[src/rtl/battleship_result_rx.sv]
// Result-stream receiver: decodes core result words into shot maps, hit counters and an event FIFO.
// Optional BS_RX_PARITY_EN: enforce even parity over data_in and expose err_parity.
module battleship_result_rx #(
    parameter int unsigned BOARD      = 10,
    parameter int unsigned TOTAL_HITS = 17,
    parameter int unsigned FIFO_DEPTH = 4
) (
    input  logic        ph1,
    input  logic        reset,
    input  logic        data_ready,
    input  logic [11:0] data_in,
    output logic        evt_valid,
    input  logic        evt_ready,
    output logic [11:0] evt_data,
    input  logic        q_player,
    input  logic [3:0]  q_row,
    input  logic [3:0]  q_col,
    output logic [1:0]  q_status,
    output logic [4:0]  hits_p0,
    output logic [4:0]  hits_p1,
    output logic        game_over,
    output logic        winner,
    output logic        err_dup,
    output logic        err_range,
    output logic        err_ovf,
`ifdef BS_RX_PARITY_EN
    output logic        err_parity,
`endif
    output logic        err_proto
);

    localparam int unsigned Cells = BOARD * BOARD;
    localparam int unsigned IdxW  = $clog2(Cells);
    localparam int unsigned PtrW  = $clog2(FIFO_DEPTH);
    localparam int unsigned CntW  = PtrW + 1;

    localparam logic [4:0]      TotalHitsW = 5'(TOTAL_HITS);
    localparam logic [CntW-1:0] FullCnt    = CntW'(FIFO_DEPTH);

    localparam logic [1:0] KindMiss = 2'b00;
    localparam logic [1:0] KindHit  = 2'b01;
    localparam logic [1:0] KindSunk = 2'b10;
    localparam logic [1:0] KindEnd  = 2'b11;

    localparam logic [1:0] CellUnshot = 2'b00;
    localparam logic [1:0] CellMiss   = 2'b01;
    localparam logic [1:0] CellHit    = 2'b10;

    typedef enum logic [0:0] {StPlaying, StGameOver} state_e;

    state_e          state_q, state_d;
    logic [1:0]      map_q [2][Cells];
    logic [1:0]      map_d [2][Cells];
    logic [4:0]      hits_q [2];
    logic [4:0]      hits_d [2];
    logic            winner_q, winner_d;
    logic            err_dup_q, err_dup_d;
    logic            err_range_q, err_range_d;
    logic            err_ovf_q, err_ovf_d;
    logic            err_proto_q, err_proto_d;
    logic            err_parity_q, err_parity_d;
    logic [11:0]     mem_q [FIFO_DEPTH];
    logic [11:0]     mem_d [FIFO_DEPTH];
    logic [PtrW-1:0] wr_ptr_q, wr_ptr_d;
    logic [PtrW-1:0] rd_ptr_q, rd_ptr_d;
    logic [CntW-1:0] cnt_q, cnt_d;
    logic [1:0]      q_status_q, q_status_d;

    logic [1:0]      kind;
    logic            shooter;
    logic            target;
    logic [3:0]      row;
    logic [3:0]      col;
    logic            in_range;
    logic [IdxW-1:0] cell_idx;
    logic            q_in_range;
    logic [IdxW-1:0] q_idx;
    logic            parity_bad;
    logic            accept;
    logic            push;
    logic            pop;

    always_comb begin
        state_d      = state_q;
        map_d        = map_q;
        hits_d       = hits_q;
        winner_d     = winner_q;
        err_dup_d    = err_dup_q;
        err_range_d  = err_range_q;
        err_ovf_d    = err_ovf_q;
        err_proto_d  = err_proto_q;
        err_parity_d = err_parity_q;
        mem_d        = mem_q;
        wr_ptr_d     = wr_ptr_q;
        rd_ptr_d     = rd_ptr_q;
        cnt_d        = cnt_q;
        accept       = 1'b0;

        kind     = data_in[11:10];
        shooter  = data_in[9];
        target   = ~data_in[9];
        row      = data_in[7:4];
        col      = data_in[3:0];
        in_range = (32'(row) < BOARD) && (32'(col) < BOARD);
        cell_idx = in_range ? IdxW'(32'(row) * BOARD + 32'(col)) : '0;
`ifdef BS_RX_PARITY_EN
        parity_bad = ^data_in;
`else
        parity_bad = 1'b0;
`endif

        unique case (state_q)
            StPlaying: begin
                if (data_ready) begin
                    // Checks are prioritised: parity, then range, then duplicate shot.
                    if (parity_bad) begin
                        err_parity_d = 1'b1;
                    end else if (!in_range) begin
                        err_range_d = 1'b1;
                    end else if (kind != KindEnd && map_q[target][cell_idx] != CellUnshot) begin
                        err_dup_d = 1'b1;
                    end else begin
                        accept = 1'b1;
                        unique case (kind)
                            KindMiss: map_d[target][cell_idx] = CellMiss;
                            KindHit, KindSunk: begin
                                map_d[target][cell_idx] = CellHit;
                                if (hits_q[shooter] != TotalHitsW) begin
                                    hits_d[shooter] = hits_q[shooter] + 5'd1;
                                    if (hits_d[shooter] == TotalHitsW) begin
                                        state_d  = StGameOver;
                                        winner_d = shooter;
                                    end
                                end
                            end
                            KindEnd: begin
                                state_d  = StGameOver;
                                winner_d = shooter;
                            end
                        endcase
                    end
                end
            end
            StGameOver: begin
                if (data_ready) begin
                    err_proto_d = 1'b1;
                end
            end
        endcase

        // A pop in the same cycle frees the slot, so a full FIFO still accepts the push.
        pop  = evt_ready && (cnt_q != '0);
        push = accept && ((cnt_q != FullCnt) || pop);
        if (accept && !push) begin
            err_ovf_d = 1'b1;
        end
        if (push) begin
            mem_d[wr_ptr_q] = data_in;
            wr_ptr_d        = wr_ptr_q + 1'b1;
        end
        if (pop) begin
            rd_ptr_d = rd_ptr_q + 1'b1;
        end
        cnt_d = cnt_q + CntW'(push) - CntW'(pop);

        q_in_range = (32'(q_row) < BOARD) && (32'(q_col) < BOARD);
        q_idx      = q_in_range ? IdxW'(32'(q_row) * BOARD + 32'(q_col)) : '0;
        q_status_d = q_in_range ? map_q[q_player][q_idx] : CellUnshot;
    end

    always_ff @(posedge ph1) begin
        if (reset) begin
            state_q      <= StPlaying;
            map_q        <= '{default: '0};
            hits_q       <= '{default: '0};
            winner_q     <= 1'b0;
            err_dup_q    <= 1'b0;
            err_range_q  <= 1'b0;
            err_ovf_q    <= 1'b0;
            err_proto_q  <= 1'b0;
            err_parity_q <= 1'b0;
            mem_q        <= '{default: '0};
            wr_ptr_q     <= '0;
            rd_ptr_q     <= '0;
            cnt_q        <= '0;
            q_status_q   <= '0;
        end else begin
            state_q      <= state_d;
            map_q        <= map_d;
            hits_q       <= hits_d;
            winner_q     <= winner_d;
            err_dup_q    <= err_dup_d;
            err_range_q  <= err_range_d;
            err_ovf_q    <= err_ovf_d;
            err_proto_q  <= err_proto_d;
            err_parity_q <= err_parity_d;
            mem_q        <= mem_d;
            wr_ptr_q     <= wr_ptr_d;
            rd_ptr_q     <= rd_ptr_d;
            cnt_q        <= cnt_d;
            q_status_q   <= q_status_d;
        end
    end

    assign evt_valid = (cnt_q != '0);
    assign evt_data  = evt_valid ? mem_q[rd_ptr_q] : '0;
    assign q_status  = q_status_q;
    assign hits_p0   = hits_q[0];
    assign hits_p1   = hits_q[1];
    assign game_over = (state_q == StGameOver);
    assign winner    = winner_q;
    assign err_dup   = err_dup_q;
    assign err_range = err_range_q;
    assign err_ovf   = err_ovf_q;
    assign err_proto = err_proto_q;
`ifdef BS_RX_PARITY_EN
    assign err_parity = err_parity_q;
`else
    logic unused_parity;
    assign unused_parity = err_parity_q;
`endif

endmodule

[config.mk]
export PLATFORM = asap7
export DESIGN_NAME = battleship_result_rx
export DESIGN_NICKNAME = d
export VERILOG_FILES = /design/src/rtl/battleship_result_rx.sv
export SDC_FILE = /design/constraint.sdc
export NUM_CORES = 1
export LEC_CHECK = 0
export ABC_AREA = 1
export BUFFER_PORTS_ARGS = -buffer_cell BUFx2_ASAP7_75t_R
export CAP_MARGIN = 20
export CORE_MARGIN = 1
export CORE_UTILIZATION = 55
export CORNER = BC
export DETAILED_ROUTE_END_ITERATION = 7
export PLACE_DENSITY = 0.76
export SYNTH_ARGS = -nofsm -noshare
export SYNTH_HDL_FRONTEND = slang
export SYNTH_SLANG_ARGS = --single-unit
[constraint.sdc]
# times in ps, capacitances in fF
create_clock -name ph1 -period 630 [get_ports ph1]
set_input_delay 94.5 -clock ph1 [delete_from_list [all_inputs] [get_ports ph1]]
set_output_delay 94.5 -clock ph1 [all_outputs]
set_load 0.5 [all_outputs]
[asap7_excerpts/config.mk]
# Excerpt of asap7/config.mk
# The design's config.mk overrides what is set with ?=.
export DONT_USE_CELLS          = *x1p*_ASAP7* *xp*_ASAP7*
export DONT_USE_CELLS          += SDF* ICG*
export IO_PLACER_H             ?= M4
export IO_PLACER_V             ?= M5
export PLACE_DENSITY ?= 0.60
export MIN_ROUTING_LAYER       ?= M2
export MIN_CLK_ROUTING_LAYER   ?= M4
export MAX_ROUTING_LAYER       ?= M7
[asap7_excerpts/tech.lef]
# Excerpt of asap7/lef/asap7_tech_1x_201209.lef
LAYER M2
  TYPE ROUTING ;
  DIRECTION HORIZONTAL ;
  WIDTH 0.018 ;
  PITCH 0.045 0.036 ;
END M2
LAYER M3
  TYPE ROUTING ;
  DIRECTION VERTICAL ;
  PITCH 0.036 ;
  WIDTH 0.018 ;
END M3
LAYER M4
  TYPE ROUTING ;
  DIRECTION HORIZONTAL ;
  PITCH 0.048 ;
  WIDTH 0.024 ;
END M4
LAYER M5
  TYPE ROUTING ;
  DIRECTION VERTICAL ;
  PITCH 0.048 ;
  WIDTH 0.024 ;
END M5
LAYER M6
  TYPE ROUTING ;
  DIRECTION HORIZONTAL ;
  PITCH 0.064 ;
  WIDTH 0.032 ;
END M6
LAYER M7
  TYPE ROUTING ;
  DIRECTION VERTICAL ;
  PITCH 0.064 ;
  WIDTH 0.032 ;
  TYPE ROUTING ;
  DIRECTION VERTICAL ;
END M7
# Excerpt of asap7/lef/asap7sc7p5t_28_R_1x_220121a.lef
SITE asap7sc7p5t
  CLASS CORE ;
  SIZE 0.054 BY 0.270 ;
END asap7sc7p5t
[asap7_excerpts/setRC.tcl]
# Excerpt of asap7/setRC.tcl
# kohm/um and fF/um, for estimates until the routed wires are extracted.
set_layer_rc -layer M2 -resistance 4.62311E-02 -capacitance 1.84542E-01
set_layer_rc -layer M3 -resistance 3.63251E-02 -capacitance 1.53955E-01
set_layer_rc -layer M4 -resistance 2.03083E-02 -capacitance 1.89434E-01
set_layer_rc -layer M5 -resistance 1.93005E-02 -capacitance 1.71593E-01
set_layer_rc -layer M6 -resistance 1.18619E-02 -capacitance 1.76146E-01
set_layer_rc -layer M7 -resistance 1.25311E-02 -capacitance 1.47030E-01
set_wire_rc -signal -resistance 3.23151E-02 -capacitance 1.73323E-01
set_wire_rc -clock -resistance 5.13971E-02 -capacitance 1.44549E-01
[asap7_excerpts/cells.lib]
/* An excerpt, not the whole library; the values are those that the flow read. Cells: for some kinds
   of gate, the type with the most total area after synthesis (run 1). It also covers part of the
   worst setup path after synthesis (run 1). Some of that path's arcs have their delay table, with
   only the index points near the path's slews and loads. Of an arc's conditions, only those that
   set its delay on the path are kept. Further tables are examples, with their first few index
   points only. All files have the units and conditions of the first. Everything else is left out.
   */
/* asap7/lib/NLDM/asap7sc7p5t_AO_RVT_FF_nldm_211120.lib.gz */
library (asap7sc7p5t_AO_RVT_FF_nldm_211120) {
  delay_model : table_lookup;
  capacitive_load_unit (1,ff);
  leakage_power_unit : "1pW";
  time_unit : "1ps";
  voltage_unit : "1V";
  input_threshold_pct_fall : 50;
  input_threshold_pct_rise : 50;
  nom_temperature : 0;
  nom_voltage : 0.77;
  output_threshold_pct_fall : 50;
  output_threshold_pct_rise : 50;
  slew_lower_threshold_pct_fall : 10;
  slew_lower_threshold_pct_rise : 10;
  slew_upper_threshold_pct_fall : 90;
  slew_upper_threshold_pct_rise : 90;
  operating_conditions (PVT_0P77V_0C) {
    process : 1;
    temperature : 0;
    voltage : 0.77;
  }
  lu_table_template (delay_template_7x7_x1) {
    variable_1 : input_net_transition;
    variable_2 : total_output_net_capacitance;
  }
  power_lut_template (power_template_7x7_x1) {
    variable_1 : input_transition_time;
    variable_2 : total_output_net_capacitance;
  }
  cell (AOI21x1_ASAP7_75t_R) {
    area : 0.11664;
    leakage_power () {
      value : 80.7926;
    }
    pin (Y) {
      direction : output;
      function : "(!A1 * !B) + (!A2 * !B)";
      timing () {
        related_pin : "B";
        timing_sense : negative_unate;
        timing_type : combinational;
        when : "(A1 * !A2)";
        cell_fall (delay_template_7x7_x1) {
          index_1 ("20, 40");
          index_2 ("0.72, 1.44");
          values ( \
            "8.177, 10.2935", \
            "10.3678, 13.1575" \
          );
        }
      }
      internal_power () {
        related_pin : "B";
        when : "(!A1 * !A2)";
        rise_power (power_template_7x7_x1) {
          index_1 ("5, 10");
          index_2 ("0.36, 0.72");
          values ( \
            "0.3248, 0.329582", \
            "0.319334, 0.321987" \
          );
        }
      }
    }
    pin (A1) {
      direction : input;
      capacitance : 1.23979;
    }
    pin (A2) {
      direction : input;
      capacitance : 1.08977;
    }
    pin (B) {
      direction : input;
      capacitance : 1.24162;
    }
  }
}
/* asap7/lib/NLDM/asap7sc7p5t_INVBUF_RVT_FF_nldm_220122.lib.gz */
library (asap7sc7p5t_INVBUF_RVT_FF_nldm_211120) {
  lu_table_template (delay_template_7x7_x1) {
    variable_1 : input_net_transition;
    variable_2 : total_output_net_capacitance;
  }
  cell (BUFx3_ASAP7_75t_R) {
    area : 0.08748;
    pin (Y) {
      direction : output;
      function : "A";
      timing () {
        related_pin : "A";
        timing_sense : positive_unate;
        timing_type : combinational;
        cell_rise (delay_template_7x7_x1) {
          index_1 ("20, 40, 80");
          index_2 ("5.76, 11.52, 23.04, 46.08");
          values ( \
            "20.3944, 25.6585, 35.9459, 56.3511", \
            "24.0605, 29.4169, 39.6587, 60.0748", \
            "28.8689, 34.2457, 44.549, 64.9698" \
          );
        }
      }
    }
    pin (A) {
      direction : input;
      capacitance : 0.693513;
    }
  }
  cell (INVx1_ASAP7_75t_R) {
    area : 0.04374;
    pin (Y) {
      direction : output;
      function : "!A";
      timing () {
        related_pin : "A";
        timing_sense : negative_unate;
        timing_type : combinational;
        cell_rise (delay_template_7x7_x1) {
          index_1 ("10, 20, 40, 80, 160");
          index_2 ("0.72, 1.44, 2.88, 5.76, 11.52, 23.04");
          values ( \
            "6.61307, 8.77241, 12.5882, 20.1878, 35.2695, 65.3812", \
            "8.68634, 11.5546, 16.0743, 23.6779, 38.7117, 68.7532", \
            "11.5826, 15.3862, 21.4407, 30.6086, 45.8807, 76.0423", \
            "15.5679, 20.7902, 28.861, 41.2033, 59.6935, 89.9615", \
            "21.3729, 28.3053, 39.0587, 55.8996, 80.5968, 117.616" \
          );
        }
      }
    }
    pin (A) {
      direction : input;
      capacitance : 0.683716;
    }
  }
}
/* asap7/lib/NLDM/asap7sc7p5t_SIMPLE_RVT_FF_nldm_211120.lib.gz */
library (asap7sc7p5t_SIMPLE_RVT_FF_nldm_250407) {
  lu_table_template (delay_template_7x7) {
    variable_1 : input_net_transition;
    variable_2 : total_output_net_capacitance;
  }
  cell (NAND2x1_ASAP7_75t_R) {
    area : 0.08748;
    pin (Y) {
      direction : output;
      function : "(!A) + (!B)";
      timing () {
        related_pin : "A";
        timing_sense : negative_unate;
        timing_type : combinational;
        cell_rise (delay_template_7x7) {
          index_1 ("20, 40");
          index_2 ("0.72, 1.44, 2.88");
          values ( \
            "12.2943, 14.6909, 18.764", \
            "16.4925, 19.5726, 24.8797" \
          );
        }
      }
    }
    pin (A) {
      direction : input;
      capacitance : 1.07898;
    }
    pin (B) {
      direction : input;
      capacitance : 1.08055;
    }
  }
  cell (NAND3x1_ASAP7_75t_R) {
    area : 0.16038;
    cell_leakage_power : 109.163;
    leakage_power () {
      value : 109.163;
    }
    pin (Y) {
      direction : output;
      function : "(!A) + (!B) + (!C)";
    }
    pin (A) {
      direction : input;
      capacitance : 1.42068;
    }
    pin (B) {
      direction : input;
      capacitance : 1.38196;
    }
    pin (C) {
      direction : input;
      capacitance : 1.33341;
    }
  }
  cell (NOR2x1_ASAP7_75t_R) {
    area : 0.08748;
    cell_leakage_power : 45.8729;
    leakage_power () {
      value : 45.8729;
    }
    pin (Y) {
      direction : output;
      function : "(!A * !B)";
      timing () {
        related_pin : "A";
        timing_sense : negative_unate;
        timing_type : combinational;
        cell_rise (delay_template_7x7) {
          index_1 ("10, 20, 40");
          index_2 ("0.72, 1.44");
          values ( \
            "8.09743, 10.0696", \
            "9.68593, 12.0373", \
            "11.8207, 14.7139" \
          );
        }
      }
    }
    pin (A) {
      direction : input;
      capacitance : 1.08944;
    }
    pin (B) {
      direction : input;
      capacitance : 1.10419;
    }
  }
}
/* asap7/lib/NLDM/asap7sc7p5t_SEQ_RVT_FF_nldm_220123.lib */
library (asap7sc7p5t_SEQ_RVT_FF_nldm_220123) {
  power_lut_template (passive_power_template_7x1) {
    variable_1 : input_transition_time;
  }
  cell (DFFHQNx1_ASAP7_75t_R) {
    area : 0.2916;
    leakage_power () {
      value : 150.698;
    }
    pin (QN) {
      direction : output;
      function : "IQN";
    }
    pin (CLK) {
      direction : input;
      capacitance : 0.52201;
      internal_power () {
        when : "(!D * !QN)";
        fall_power (passive_power_template_7x1) {
          index_1 ("5, 10");
          values ( \
            "0.729938, 0.724046" \
          );
        }
      }
    }
    pin (D) {
      direction : input;
      capacitance : 0.62135;
    }
    ff (IQN,IQNN) {
      clocked_on : "CLK";
      next_state : "!D";
    }
  }
}
## Yosys cells after proc, flatten, opt, wreduce, memory -nomap -nowiden

Cells that the tools add are included.

| operators by class | value |
|---|---|
| add/subtract/negate cells | 7 |
| $mul | 2 |
| order comparisons | 15 |
| eq/ne operators | 9 |
| muxes and demuxes | 49 |
| bitwise gates (word level) | 18 |
| reductions and logical operators | 25 |

Operators by type and width:

| kind | count |
|---|---|
| 200-bit 2-to-1 mux | 7 |
| 400-bit case mux with 2 select lines | 1 |
| 200-bit bitwise AND | 2 |
| 200-bit inverter | 2 |
| 200-bit bitwise OR | 2 |
| 200-bit demux with 1-bit select | 1 |
| 48-bit bitwise mux | 1 |
| 12-bit 2-to-1 mux | 4 |
| 5-bit 2-to-1 mux | 7 |
| 2-bit binary-select mux with 7-bit select | 2 |
| 12-bit binary-select mux with 2-bit select | 1 |
| 12-bit demux with 2-bit select | 1 |
| 8-bit >= comparator, second input constant | 2 |
| 4-bit less-than comparator, second input constant | 4 |
| 7-bit inverter with 8-bit output | 2 |
| 7-bit by 4-bit adder with 7-bit output | 2 |
| 2-bit demux with 7-bit select | 1 |
| 7-bit 2-to-1 mux | 2 |
| 4-bit by 3-bit multiplier with 6-bit output, second input constant | 2 |
| 1-bit 2-to-1 mux | 12 |
| 10-bit bitwise mux | 1 |
| 1-bit logical AND | 10 |
| 2-bit 2-to-1 mux | 5 |
| 8-bit by 1-bit less-than comparator with 1-bit output, second input constant | 1 |
| 31 further kinds | 50 |

| word-level totals | value |
|---|---|
| flip-flop bits (word level) | 473 |

## Logic depth before layout (Yosys ltp)

Gate-level depths: netlist (run 1).

| logic depth | value |
|---|---|
| depth after elaboration | 17 |
| mapped depth | 24 |

## Worst setup path after synthesis (run 1)

No wires, ideal clock.

| path | value |
|---|---|
| path kind | in2reg |
| from | input data_in[5] |
| to | register cnt_q[2] |
| setup time | 15.1 ps |
| arrival time | 596.0 ps |
| required time | 614.9 ps |
| path slack | 18.9 ps |
| stages on the path | 24 |
| buffers on the path | 2 |
| cells stage by stage | BUFx2 > INVx1 > FAx1 > INVx1 > NOR2x2 > NAND2x1 > BUFx3 > AOI21x1 > NOR2x1 > AOI21x1 > NOR2x1 > NAND2x1 > INVx1 > AOI21x1 > NAND2x1 > NAND2x1 > AOI21x1 > NOR2x1 > INVx1 > AO21x1 > FAx1 > NAND2x1 > AND2x2 > OA21x2 |

| between the ends | value |
|---|---|
| cells in the longest elaborated chain, start to end | 16 |
| elaborated cells between the ends (all ways) | 18 |
| those cells by class | add/sub: 3; mul: 1; order compare: 1; mux: 8; bitwise: 1; reduce/logical: 4 |

RTL lines:

| element | line | RTL |
|---|---|---|
| from (decl) | 11 | `input logic [11:0] data_in,` |
| 4-bit by 3-bit multiplier with 6-bit output / 4-bit less-than comparator (equally long branches) | 105, 104 |  |
| 7-bit by 4-bit adder with 7-bit output / 1-bit logical AND (equally long branches) | 105, 104 |  |
| 7-bit 2-to-1 mux | 105 | `cell_idx = in_range ? IdxW'(32'(row) * BOARD + 32'(col)) : '0;` |
| 7-bit inverter with 8-bit output (not written as such) | 120 | `end else if (kind != KindEnd && map_q[target][cell_idx] != CellUnshot) begin` |
| 2-bit binary-select mux with 7-bit select | 120 |  |
| 2-bit 2-to-1 mux (not written as such) (2 in series) | 120 |  |
| 2-bit nonzero test | 120 |  |
| 1-bit logical AND | 120 |  |
| 1-bit 2-to-1 mux | 120 |  |
| 1-bit 2-to-1 mux (*) | 118 | `end else if (!in_range) begin` |
| 1-bit 2-to-1 mux (*) | 114 | `if (data_ready) begin` |
| 1-bit 2-to-1 mux (*) | 112 | `unique case (state_q)` |
| 1-bit logical AND (*) | 153 | `push = accept && ((cnt_q != FullCnt) \|\| pop);` |
| 3-bit by 1-bit adder with 3-bit output (*) | 164 | `cnt_d = cnt_q + CntW'(push) - CntW'(pop);` |
| 3-bit by 1-bit subtractor with 3-bit output (*) | 164 |  |
| to (signal assigned) | 200 | `cnt_q <= cnt_d;` |
| to (decl) | 66 | `logic [CntW-1:0] cnt_q, cnt_d;` |

Every way passes the cells marked *; elsewhere a longest branch is shown, timed or not. The select of a mux whose other input is x is not followed.
A chain may end at the register's enable or synchronous reset.

## Worst setup path after layout (run 1)

| path | value |
|---|---|
| from | input data_in[2] |
| to | register map_q[121] (netlist name) |

| between the ends | value |
|---|---|
| cells in the longest elaborated chain, start to end | 13 |
| elaborated cells between the ends (all ways) | 23 |
| those cells by class | add/sub: 1; order compare: 3; mux: 9; bitwise: 5; reduce/logical: 5 |

RTL lines:

| element | line | RTL |
|---|---|---|
| branches (longest 13 deep; another with 8-bit >= comparator) | n/a |  |
| to (signal assigned) | 189 | `map_q <= map_d;` |
| to (decl) | 52 | `logic [1:0] map_q [2][Cells];` |

Several ways; the timed one is not identified. The select of a mux whose other input is x is not followed.

## Use of the excerpt's cells after synthesis (run 1)

Cells by type:

| cell type | count | area of all instances (um^2) |
|---|---|---|
| DFFHQNx1 | 473 | 137.927 |
| AOI21x1 | 612 | 71.384 |
| NAND3x1 | 421 | 67.520 |
| NOR2x1 | 353 | 30.880 |
| NAND2x1 | 246 | 21.520 |
| INVx1 | 349 | 15.265 |
| BUFx3 | 28 | 2.449 |
| other types (32) | 1,666 | 159.564 |
| total | 4,148 | 506.509 |

## Slew, load and delay along the worst setup path after synthesis (run 1)

No wires, ideal clock.

| start of the path | value |
|---|---|
| path kind | in2reg |
| arrival at the input port | 94.5 ps |

Arcs:

| cell type | timing arc | edge in and out | input slew (ps) | output load (fF) | cell delay (ps) |
|---|---|---|---|---|---|
| BUFx2 | A to Y | fall to fall | 0.0 | 6.03 | 18.1 |
| INVx1 | A to Y | fall to rise | 17.9 | 4.69 | 20.1 |
| FAx1 | B to SN | rise to fall | 30.8 | 5.56 | 93.7 |
| INVx1 | A to Y | fall to rise | 81.0 | 8.06 | 48.8 |
| NOR2x2 | A to Y | rise to fall | 63.7 | 5.76 | 25.8 |
| NAND2x1 | B to Y | fall to rise | 30.3 | 6.72 | 31.1 |
| BUFx3 | A to Y | rise to rise | 49.9 | 12.14 | 31.2 |
| AOI21x1 | B to Y | rise to fall | 27.9 | 1.10 | 10.3 |
| NOR2x1 | B to Y | fall to rise | 13.0 | 1.09 | 9.1 |
| AOI21x1 | A2 to Y | rise to fall | 11.6 | 1.09 | 8.0 |
| NOR2x1 | A to Y | fall to rise | 17.6 | 1.08 | 10.4 |
| NAND2x1 | B to Y | rise to fall | 11.6 | 1.91 | 9.4 |
| INVx1 | A to Y | fall to rise | 12.5 | 1.22 | 8.8 |
| AOI21x1 | A1 to Y | rise to fall | 10.8 | 1.08 | 8.7 |
| NAND2x1 | B to Y | fall to rise | 11.3 | 1.08 | 9.2 |
| NAND2x1 | B to Y | rise to fall | 13.1 | 2.80 | 11.7 |
| AOI21x1 | A2 to Y | fall to rise | 16.5 | 7.05 | 26.6 |
| NOR2x1 | B to Y | rise to fall | 47.4 | 4.15 | 25.1 |
| INVx1 | A to Y | fall to rise | 30.6 | 1.97 | 15.5 |
| AO21x1 | A2 to Y | rise to rise | 19.2 | 1.65 | 18.7 |
| FAx1 | CI to CON | rise to fall | 13.3 | 1.66 | 17.4 |
| NAND2x1 | A to Y | fall to rise | 29.9 | 0.57 | 13.8 |
| AND2x2 | A to Y | rise to rise | 14.0 | 0.64 | 14.9 |
| OA21x2 | B to Y | rise to rise | 7.0 | 0.62 | 15.1 |

| at the end point | value |
|---|---|
| arrival time | 596.0 ps |
| required time | 614.9 ps |
| path slack | 18.9 ps |

==> results of run 1 <==
[per-stage QoR]
| step | utilization (%) | cell area, um^2 | total power (W) | instances |
|---|---|---|---|---|
| floorplan | - | 507 | 0.00177 | 4148 |
| global placement | 54.7 | 501 | 0.00185 | 4198 |
| detailed placement | 54.7 | 501 | 0.00185 | 4198 |
| CTS | 56.0 | 513 | 0.00278 | 4248 |
| global route | 56.0 | 513 | 0.00283 | 4248 |
| finish | 56.0 | 513 | 0.00278 | 4248 |
[cell type report]
cell class / instances / area (um^2) / area share, %
tap: 281 / 8.19 / 1.60
clock buffer: 40 / 11.2 / 2.18
clock inverter: 10 / 1.01 / 0.196
inverter: 353 / 15.6 / 3.05
sequential: 473 / 138 / 26.9
timing repair buffer: 166 / 16.6 / 3.24
multi-input combinational: 2925 / 322 / 62.8
[kinds of logic after synthesis]
kind of cell | after synthesis
AO/OA/AOI/OAI | 1490
adder cells (fa/ha/maj) | 5
flip-flops | 473
buffers and inverters | 750
XOR/XNOR | 13
AND/OR/NAND/NOR | 1417
[report_power, final]
part           switching [W]  leakage, nW  internal (W)
clock network       0.000442         11.9      0.000518
logic               0.000468          224      0.000189
registers          0.0000152         78.0       0.00115
total               0.000926          314       0.00186
[state kept, by name (all words and copies together), names as in the netlist]
signal	count
map_q	400
mem_q	48
hits_p0	5
hits_p1	5
cnt_q	3
q_status	2
rd_ptr_q	2
wr_ptr_q	2
err_dup	1
err_ovf	1
err_proto	1
err_range	1
game_over	1
winner	1
[metal layers]
metal	part of all wire, %	GRT usage [%]	vias to the layer above
M7	0	0	-
M6	0.066	0	0
M5	1.7	1.40	6
M4	13	2.98	163
M3	50	28.6	2534
M2	35	32.7	20446
M1	-	-	13667
[worst max-delay path by stage]
stage | slack (ps) | endpoint | cells after the start | from
finish | 78 | map_q[121] | 19 | data_in[2]
global route | 64 | map_q[219] | 19 | data_in[2]
CTS | 91 | map_q[19] | 19 | data_in[2]
detailed placement | 13 | cnt_q[2] | 23 | data_in[2]
global placement | 18 | cnt_q[2] | 23 | data_in[2]
floorplan | 19 | cnt_q[2] | 24 | data_in[5]
[synthesized netlist by cell type]
cell type	instances
NOR3x1	45
NAND3x2	1
BUFx5	1
OR5x1	12
XNOR2x2	4
XOR2x2	9
OA21x2	89
DFFHQNx1	473
INVx1	349
INVx2	3
AOI21x1	612
AND3x1	238
NAND2x1	246
OR4x1	13
OAI21x1	225
AND4x1	4
OA211x2	32
NOR3x2	1
INVx3	1
BUFx4f	32
OAI22x1	3
BUFx6f	3
FAx1	5
AOI22x1	4
NOR2x2	5
OA22x2	6
OR2x2	19
NOR2x1	353
AO22x1	2
AND2x2	53
BUFx4	1
NAND2x2	3
BUFx3	28
NAND3x1	421
BUFx2	332
OR3x1	3
AO221x1	26
AO21x1	489
AOI211x1	2
[placed cells by master (no fill, tap or decap), drive strengths merged, types with 6 or more instances in the layout]
cell type and n:
BUF 206, AOI21 612, NOR3 46, AO221 26
OAI21 225, OA211 32, OR4 13, OA21 89
INV 363, OA22 6, NAND2 249, OR5 12
AND3 238, OR2 19, AND2 53, NOR2 358
DFFHQN 473, AO21 489, NAND3 422, XOR2 9
==> impl_metrics.env, run 1 <==
export IMPL_status="finished clean"
export IMPL_m2_length_um=4270
export IMPL_ys_ff_latch=473
export IMPL_critical_path_top_delay_family="buffers and inverters"
export IMPL_critPathKind="in2reg"
export IMPL_worstMarginPinSlew_ps=290
export IMPL_nFillCells=4710
export IMPL_core_um2=916
export IMPL_gp_congestion=0.600
export IMPL_die_h_um=32.3
export IMPL_reg2reg_depth=17
export IMPL_syn2layout_area_growth_pct=1.28
export IMPL_clock_sinks=473
export IMPL_syn_area_per_cell_um2=0.122
export IMPL_drt_iter0_drc=750
export IMPL_synth_largest_area_cell="DFFHQNx1"
export IMPL_setup_viol=0
export IMPL_rsz0062_at_grt="false"
export IMPL_synth_fa_ha_area_share_pct=0.201
export IMPL_cts_buffer_depth=3
export IMPL_cpMostUsedCell="AOI21x1"
export IMPL_pwr_density_cell_nw_per_um2=5430
export IMPL_grt_total_usage_pct=13.6
export IMPL_place_ws_ps=13.3
export IMPL_hold_viol=0
export IMPL_synth_simple_area_share_pct=31.5
export IMPL_slowest_stage="FAx1"
export IMPL_h_tree_depth=1
export IMPL_gr_total_overflow=0
export IMPL_crit_buf_inv=6
export IMPL_cts_repair_resized=0
export IMPL_layout_setup_ws_ps=78.1
export IMPL_r2r_slack_ps=256
export IMPL_hp_class="reg2reg"
export IMPL_cp_max_fo=20
export IMPL_die_w_um=32.3
export IMPL_crit_path_start_kind="input port"
export IMPL_wl_m4_um=1560
export IMPL_fin_skew_ps=10.4
export IMPL_synth_top_area_share_pct=27.2
export IMPL_grt_pass1_vias=32426
export IMPL_via_count=36816
export IMPL_firstDrtPassIters=6
export IMPL_synth_compound_area_share_pct=31.5
export IMPL_timing_rr_start="map_q[130]"
export IMPL_whs_ps=36.3
export IMPL_cts_root_buf="BUFx8"
export IMPL_min_to="map_q[178]"
export IMPL_grt_pass1_wl_um=18300
export IMPL_wl_um=12100
export IMPL_synth_comb_area_leader="compound AO/OA/AOI/OAI gates"
export IMPL_drv_cap=0
export IMPL_grt_max_degree=110
export IMPL_path_clk_slew_ps=14
export IMPL_hold_depth=1
export IMPL_leakage_nw=314
export IMPL_clock_latency_ps=80
export IMPL_syn_nets=4178
export IMPL_syn_instance_count=4148
export IMPL_io_buffers=55
export IMPL_max_stage_delay_ps=102
export IMPL_critPathRequiredTime_ps=690
export IMPL_ant_nets=0
export IMPL_rows=112
export IMPL_cts_setup_buffers=0
export IMPL_worstPathArrival_ps=611
export IMPL_ys_warn_count=1
export IMPL_drc=0
export IMPL_max_slew_margin_pct=9.45
export IMPL_vdd_drop_max_mv=2.71
export IMPL_final_max_slew_viol_count=0
export IMPL_start_util_pct=55.3
export IMPL_fin_setup_tns_ps=0
export IMPL_cts_tree="done"
export IMPL_synth_area_top_cells="DFFHQNx1, AOI21x1, NAND3x1"
export IMPL_io_pins=56
export IMPL_wl_per_cell_um=2.84
export IMPL_cts_hold_buf=0
export IMPL_synth_cell_type_count=39
export IMPL_min_period_over_period_pct=87.6
export IMPL_layout_drive_gt1_share_pct=11.3
export IMPL_n_antenna_cell=0
export IMPL_crit_path_end_kind="flop"
export IMPL_wl_m3_um=6000
export IMPL_reg2reg_to="map_q[219]"
export IMPL_hp_start="map_q[178]"
export IMPL_timing_fmax_mhz=1810
export IMPL_seq_area_frac_synth_pct=27.2
export IMPL_cts_made_buffers=27
export IMPL_nets=3976
export IMPL_synthXorXnorAreaFrac_pct=0.412
export IMPL_period_needed_ps=552
export IMPL_dp_hpwl_um=7730
export IMPL_die_area_um2=1050
export IMPL_worstPathCellList="BUFx2 > INVx1 > FAx1 > FAx1 > NOR2x2 > INVx2 > AOI21x1 > INVx1 > AOI21x1 > NOR2x1 > NAND2x1 > OAI21x1 > NOR2x1 > OAI21x1 > AND3x4 > BUFx6f > BUFx6f > NAND3x1 > AOI21x1"
export IMPL_viasPerCell=8.67
export IMPL_synth_area_um2=507
Note: power is estimated with default switching activity, not from simulation.
==> run 2: changes to the inputs <==
==> constraint.sdc (replaced) <==
# times in ps, capacitances in fF
create_clock -name ph1 -period 630 [get_ports ph1]
set_input_delay 126 -clock ph1 [delete_from_list [all_inputs] [get_ports ph1]]
set_output_delay 126 -clock ph1 [all_outputs]
set_load 0.5 [all_outputs]
==> run 2 against run 1 <==
Combinational power increased by 2%. Clock skew increased by 0.057 ps. Critical path depth decreased by 1. Core utilization increased by 0.29 points. Hold slack improved by 0.15 ps. Maximum frequency decreased by 11%. Sequential share of layout area decreased by 0.14 points. First-iteration DRC count increased by 1.7%.
==> impl_metrics.env, run 2 (same netlist as run 1, synthesis figures left out) <==
export IMPL_die_area_um2=1050
export IMPL_drv_cap=0
export IMPL_setup_viol=0
export IMPL_largest_register_ffs=400
export IMPL_min_period_over_period_pct=98.3
export IMPL_status="finished clean"
export IMPL_final_cell_area_um2=516
export IMPL_regMostFlops="map_q"
export IMPL_final_common_cell="AOI21x1"
export IMPL_pwr_density_cell_nw_per_um2=5360
export IMPL_grt_total_usage_pct=13.7
export IMPL_nets=4001
export IMPL_drc=0
export IMPL_gp_congestion=0.601
export IMPL_firstDrtPassIters=7
export IMPL_path_clk_slew_ps=14
export IMPL_wl_m4_um=1580
export IMPL_clock_sinks=473
export IMPL_leakage_nw=316
export IMPL_io_pins=56
export IMPL_m2_length_um=4210
export IMPL_period_needed_ps=619
export IMPL_h_tree_depth=1
export IMPL_wl_per_cell_um=2.85
export IMPL_via_count=37084
export IMPL_routed_top_layer="M5"
export IMPL_core_um2=916
export IMPL_die_w_um=32.3
export IMPL_worstPathArrival_ps=677
export IMPL_fin_skew_ps=10.5
export IMPL_wl_um=12200
export IMPL_critPathRequiredTime_ps=688
export IMPL_layout_common_cells="AOI21x1, AO21x1, DFFHQNx1, NAND3x1, NOR2x1"
export IMPL_hp_class="reg2reg"
export IMPL_wl_m3_um=6150
export IMPL_cts_root_buf="BUFx8"
export IMPL_cts_setup_buffers=0
export IMPL_cts_made_buffers=26
export IMPL_max_slew_margin_pct=6.77
export IMPL_worstMarginPinSlew_ps=298
export IMPL_start_util_pct=55.3
export IMPL_crit_path_end_kind="flop"
export IMPL_dp_hpwl_um=7990
export IMPL_viasPerCell=8.68
export IMPL_timing_rr_start="map_q[115]"
export IMPL_layout_drive_gt1_share_pct=11.9
export IMPL_crit_path_start_kind="input port"
export IMPL_cts_repair_resized=0
export IMPL_final_max_slew_viol_count=0
export IMPL_grt_pass1_vias=32510
export IMPL_clock_latency_ps=79
export IMPL_hp_start="map_q[176]"
export IMPL_startpoint="data_in[2]"
export IMPL_grt_max_degree=119
export IMPL_top_regs="map_q: 400 flops, mem_q: 48 flops"
export IMPL_ant_nets=0
export IMPL_die_h_um=32.3
export IMPL_rows=112
export IMPL_placed_cell_area_um2=504
export IMPL_grt_pass1_wl_um=18300
export IMPL_syn2layout_area_growth_pct=1.80
export IMPL_cts_buffer_depth=3
export IMPL_cts_tree="done"
export IMPL_drt_iter0_drc=763
export IMPL_n_antenna_cell=0
export IMPL_critPathKind="in2reg"
export IMPL_whs_ps=36.4
export IMPL_io_buffers=55
export IMPL_vdd_drop_max_mv=2.90
export IMPL_gr_total_overflow=0
export IMPL_cp_max_fo=31
export IMPL_rsz0062_at_grt="false"
export IMPL_cts_hold_buf=0
export IMPL_hold_viol=0
export IMPL_timing_fmax_mhz=1610
[run 2: worst paths after layout]
path	to	slack (ps)	depth (start not counted)
setup / recovery	map_q[335]	11	18
hold / removal	map_q[176]	36	1
setup reg to reg	map_q[167]	250	17
hold reg to reg	map_q[176]	36	1
[run 2: metal layers]
metal | track usage [%] | vias to the layer above
M5 | 1.44 | 0
M6 | 0 | 0
M4 | 2.81 | 196
M7 | 0 | -
M3 | 29.1 | 2593
M2 | 32.7 | 20581
M1 | - | 13714
[run 2: final cells by class]
class / count / area (um^2)
fillers: 4804 / 400
multi-input cells: 2925 / 322
flip-flops and latches: 473 / 138
repair buffers: 192 / 19.5
inverters: 353 / 15.7
clock buffers: 41 / 11.0
well taps: 281 / 8.19
clock inverters: 5 / 0.904
[run 2: worst max-delay path: stages]
cell and delay [ps]:
BUFx2 17, INVx1 20, FAx1 112, INVx2 46
NOR2x2 30, NAND2x2 49, AOI21x1 17, NOR2x1 14
AOI21x1 11, NOR2x1 12, NAND2x1 14, OAI21x1 14
NOR2x1 12, OAI21x1 25, AND3x4 46, BUFx6f 28
NAND3x1 14, AOI21x1 11
[run 2: stage by stage]
step / instances / utilization (%) / power, W / TNS [ps] / setup WS [ps]
after detailed placement: 4224 / 55.0 / 0.00187 / -13739 / -44.1
after CTS: 4270 / 56.3 / 0.00276 / 0 / 29.5
after global routing: 4270 / 56.3 / 0.00281 / 0 / 4.38
final: 4270 / 56.3 / 0.00276 / 0 / 10.8
after global placement: 4224 / 55.0 / 0.00186 / -10814 / -38.1
after floorplan: 4148 / - / 0.00177 / 0 / 8.24
[run 2: report_power, final]
part,leakage [nW],internal [W],switching (W)
combinational,227,0.000196,0.000475
sequential,78.0,0.00115,0.0000148
clock,11.3,0.000500,0.000429
==> run 3: changes to the inputs <==
- ABC_AREA: 1 -> not set
- CAP_MARGIN: 20 -> not set
==> run 3 against run 2 <==
The run now ends with slew limit unresolved. Hold slack lost 1.6 ps. Die area shrank 13%. Global-route usage grew 4.4 points. Worst setup slack gained 55 ps. Via count shrank 1.0%. Flip-flop and latch count is the same. First-iteration DRC count grew 58%. Largest cell class unchanged.
==> impl_metrics.env, run 3 <==
export IMPL_status="finished, violations left"
export IMPL_violations="slew limit"
export IMPL_period_needed_ps=564
export IMPL_syn_nets=3510
export IMPL_place_ws_ps=17.4
export IMPL_die_w_um=30.1
export IMPL_min_period_over_period_pct=89.6
export IMPL_slowest_stage="FAx1"
export IMPL_crit_path_start_kind="input port"
export IMPL_startpoint="data_in[2]"
export IMPL_synth_area_top_cells="DFFHQNx1, OA211x2, OR3x1"
export IMPL_synth_cell_type_count=43
export IMPL_switching_share_pct=30.7
export IMPL_layout_setup_ws_ps=65.7
export IMPL_cts_hold_buf=0
export IMPL_yosysMostFrequentCell="DFFHQNx1"
export IMPL_critical_path_top_delay_family="compound AO/OA/AOI/OAI gates"
export IMPL_ys_warn_count=1
export IMPL_wl_um=14200
export IMPL_max_stage_delay_ps=95
export IMPL_cts_tree="done"
export IMPL_n_antenna_cell=0
export IMPL_cp_max_fo=41
export IMPL_worstPathArrival_ps=630
export IMPL_worstPathCellList="BUFx2 > INVx1 > FAx1 > BUFx6f > OA211x2 > OA21x2 > AO221x1 > OA31x2 > OR5x1 > NOR2x1 > OA31x2 > BUFx6f > BUFx3 > AND4x1 > OA211x2"
export IMPL_path_clk_slew_ps=14
export IMPL_layout_cells_non_filler=3573
export IMPL_synth_simple_area_share_pct=25.3
export IMPL_regMostFlops="map_q"
export IMPL_synth_compound_area_share_pct=32.3
export IMPL_final_max_slew_viol_count=47
export IMPL_cellInternalPower_w=0.00197
export IMPL_clock_sinks=473
export IMPL_grt_pass1_vias=31153
export IMPL_firstDrtPassIters=6
export IMPL_wl_per_cell_um=3.97
export IMPL_critPathRequiredTime_ps=696
export IMPL_syn_instance_count=3480
export IMPL_rows=103
export IMPL_cts_root_buf="BUFx8"
export IMPL_core_um2=779
export IMPL_io_pins=56
export IMPL_cts_repair_resized=0
export IMPL_via_count=36698
export IMPL_drc=0
export IMPL_synth_top_area_share_pct=31.8
export IMPL_post_place_cells=3525
export IMPL_rsz0062_at_grt="false"
export IMPL_leakage_nw=284
export IMPL_synth_comb_area_leader="compound AO/OA/AOI/OAI gates"
export IMPL_timing_rr_start="map_q[136]"
export IMPL_nets=3325
export IMPL_cts_setup_buffers=0
export IMPL_fin_setup_tns_ps=0
export IMPL_synth_largest_area_cell="DFFHQNx1"
export IMPL_crit_buf_inv=5
export IMPL_synthFlopType="DFFHQNx1"
export IMPL_critPathKind="in2reg"
export IMPL_viasPerCell=10.3
export IMPL_timing_fmax_mhz=1770
export IMPL_synth_area_um2=434
export IMPL_hp_start="map_q[43]"
export IMPL_finalCoreUtilization_pct=56.7
export IMPL_syn_area_per_cell_um2=0.125
export IMPL_largest_register_ffs=400
export IMPL_synth_commonest_cells="DFFHQNx1, BUFx2, OA211x2"
export IMPL_layout_drive_gt1_share_pct=27.9
export IMPL_synthXorXnorAreaFrac_pct=0.816
export IMPL_ant_nets=0
export IMPL_hp_class="reg2reg"
export IMPL_grt_max_degree=121
export IMPL_grt_total_usage_pct=18.1
export IMPL_die_area_um2=905
export IMPL_gr_total_overflow=0
export IMPL_crit_path_end_kind="flop"
export IMPL_syn2layout_area_growth_pct=1.76
export IMPL_h_tree_depth=1
export IMPL_final_common_cell="DFFHQNx1"
export IMPL_vdd_drop_max_mv=3.83
export IMPL_switchingPower_w=0.000876
export IMPL_max_slew_margin_pct=-14.8
export IMPL_worstMarginPinSlew_ps=367
export IMPL_fin_skew_ps=12.5
export IMPL_layout_common_cells="DFFHQNx1, OA211x2, OR3x1, NAND2x1, INVx1"
export IMPL_drv_cap=0
export IMPL_pwr_density_cell_nw_per_um2=6450
export IMPL_die_h_um=30.1
export IMPL_setup_viol=0
export IMPL_cts_made_buffers=26
export IMPL_grt_pass1_wl_um=19900
export IMPL_drt_iter0_drc=1204
export IMPL_power_frac_seq_pct=40.9
export IMPL_top_regs="map_q: 400 flops, mem_q: 48 flops"
export IMPL_clkPwrFrac_pct=34.4
export IMPL_io_buffers=55
export IMPL_seq_area_frac_synth_pct=31.8
export IMPL_cts_buffer_depth=3
export IMPL_combPwrFrac_pct=24.8
export IMPL_ys_ff_latch=473
export IMPL_dp_hpwl_um=9230
export IMPL_synth_fa_ha_area_share_pct=0.356
export IMPL_hold_viol=0
export IMPL_clock_latency_ps=82
export IMPL_gp_congestion=0.671
export IMPL_async_flop_share_pct=0
export IMPL_start_util_pct=55.7
[run 3: kinds of logic (layout without fill, tap and decap cells)]
logic type                 Yosys count  after routing
xor gates and xnor gates            22             22
buffers and inverters              657            492
AOI/OAI and AO/OA                 1124           1124
and+or+nand+nor                   1195           1195
DFF                                473            473
adders and majority gates            9              9
[run 3: layout make-up]
cell class                      instances  area [um^2]
Tap cell                              258         7.52
Clock buffer                           44         12.1
Inverter                              274         12.0
Timing Repair Buffer                  170         16.1
Fill cell                            3868          338
Sequential cell                       473          138
Multi-Input combinational cell       2350          255
Clock inverter                          4        0.539
[run 3: worst paths after layout]
path,endpoint,slack [ps],cells past startpoint
setup / recovery,map_q[218],66,15
hold / removal,map_q[43],35,1
setup reg to reg,map_q[218],259,12
hold reg to reg,map_q[43],35,1
[run 3: layer usage]
metal  track usage [%]  wire length [um]  part of all wire [%]
M7                   0                 1                0.0070
M2                38.1              4000                    28
M3                36.1              6650                    47
M5                5.24               688                   4.8
M6               0.438                67                  0.47
M4                9.03              2790                    20
[run 3: per-stage QoR]
stage | power (W) | cell area [um^2] | hold slack (ps)
2_1_floorplan | 0.00177 | 434 | 34.0
3_3_place_gp | 0.00188 | 429 | 34.7
3_5_place_dp | 0.00189 | 429 | 34.9
4_1_cts | 0.00282 | 442 | 35.1
5_1_grt | 0.00288 | 442 | 36.0
6_report | 0.00285 | 442 | 34.9
[run 3: power groups by stage]
stage	combinational (W)	clock, W	sequential, W
final	0.000706	0.000979	0.00116
after global routing	0.000712	0.000999	0.00116
after CTS	0.000683	0.000968	0.00117
after detailed placement	0.000682	0	0.00120
after global placement	0.000677	0	0.00120
after floorplan	0.000570	0	0.00120
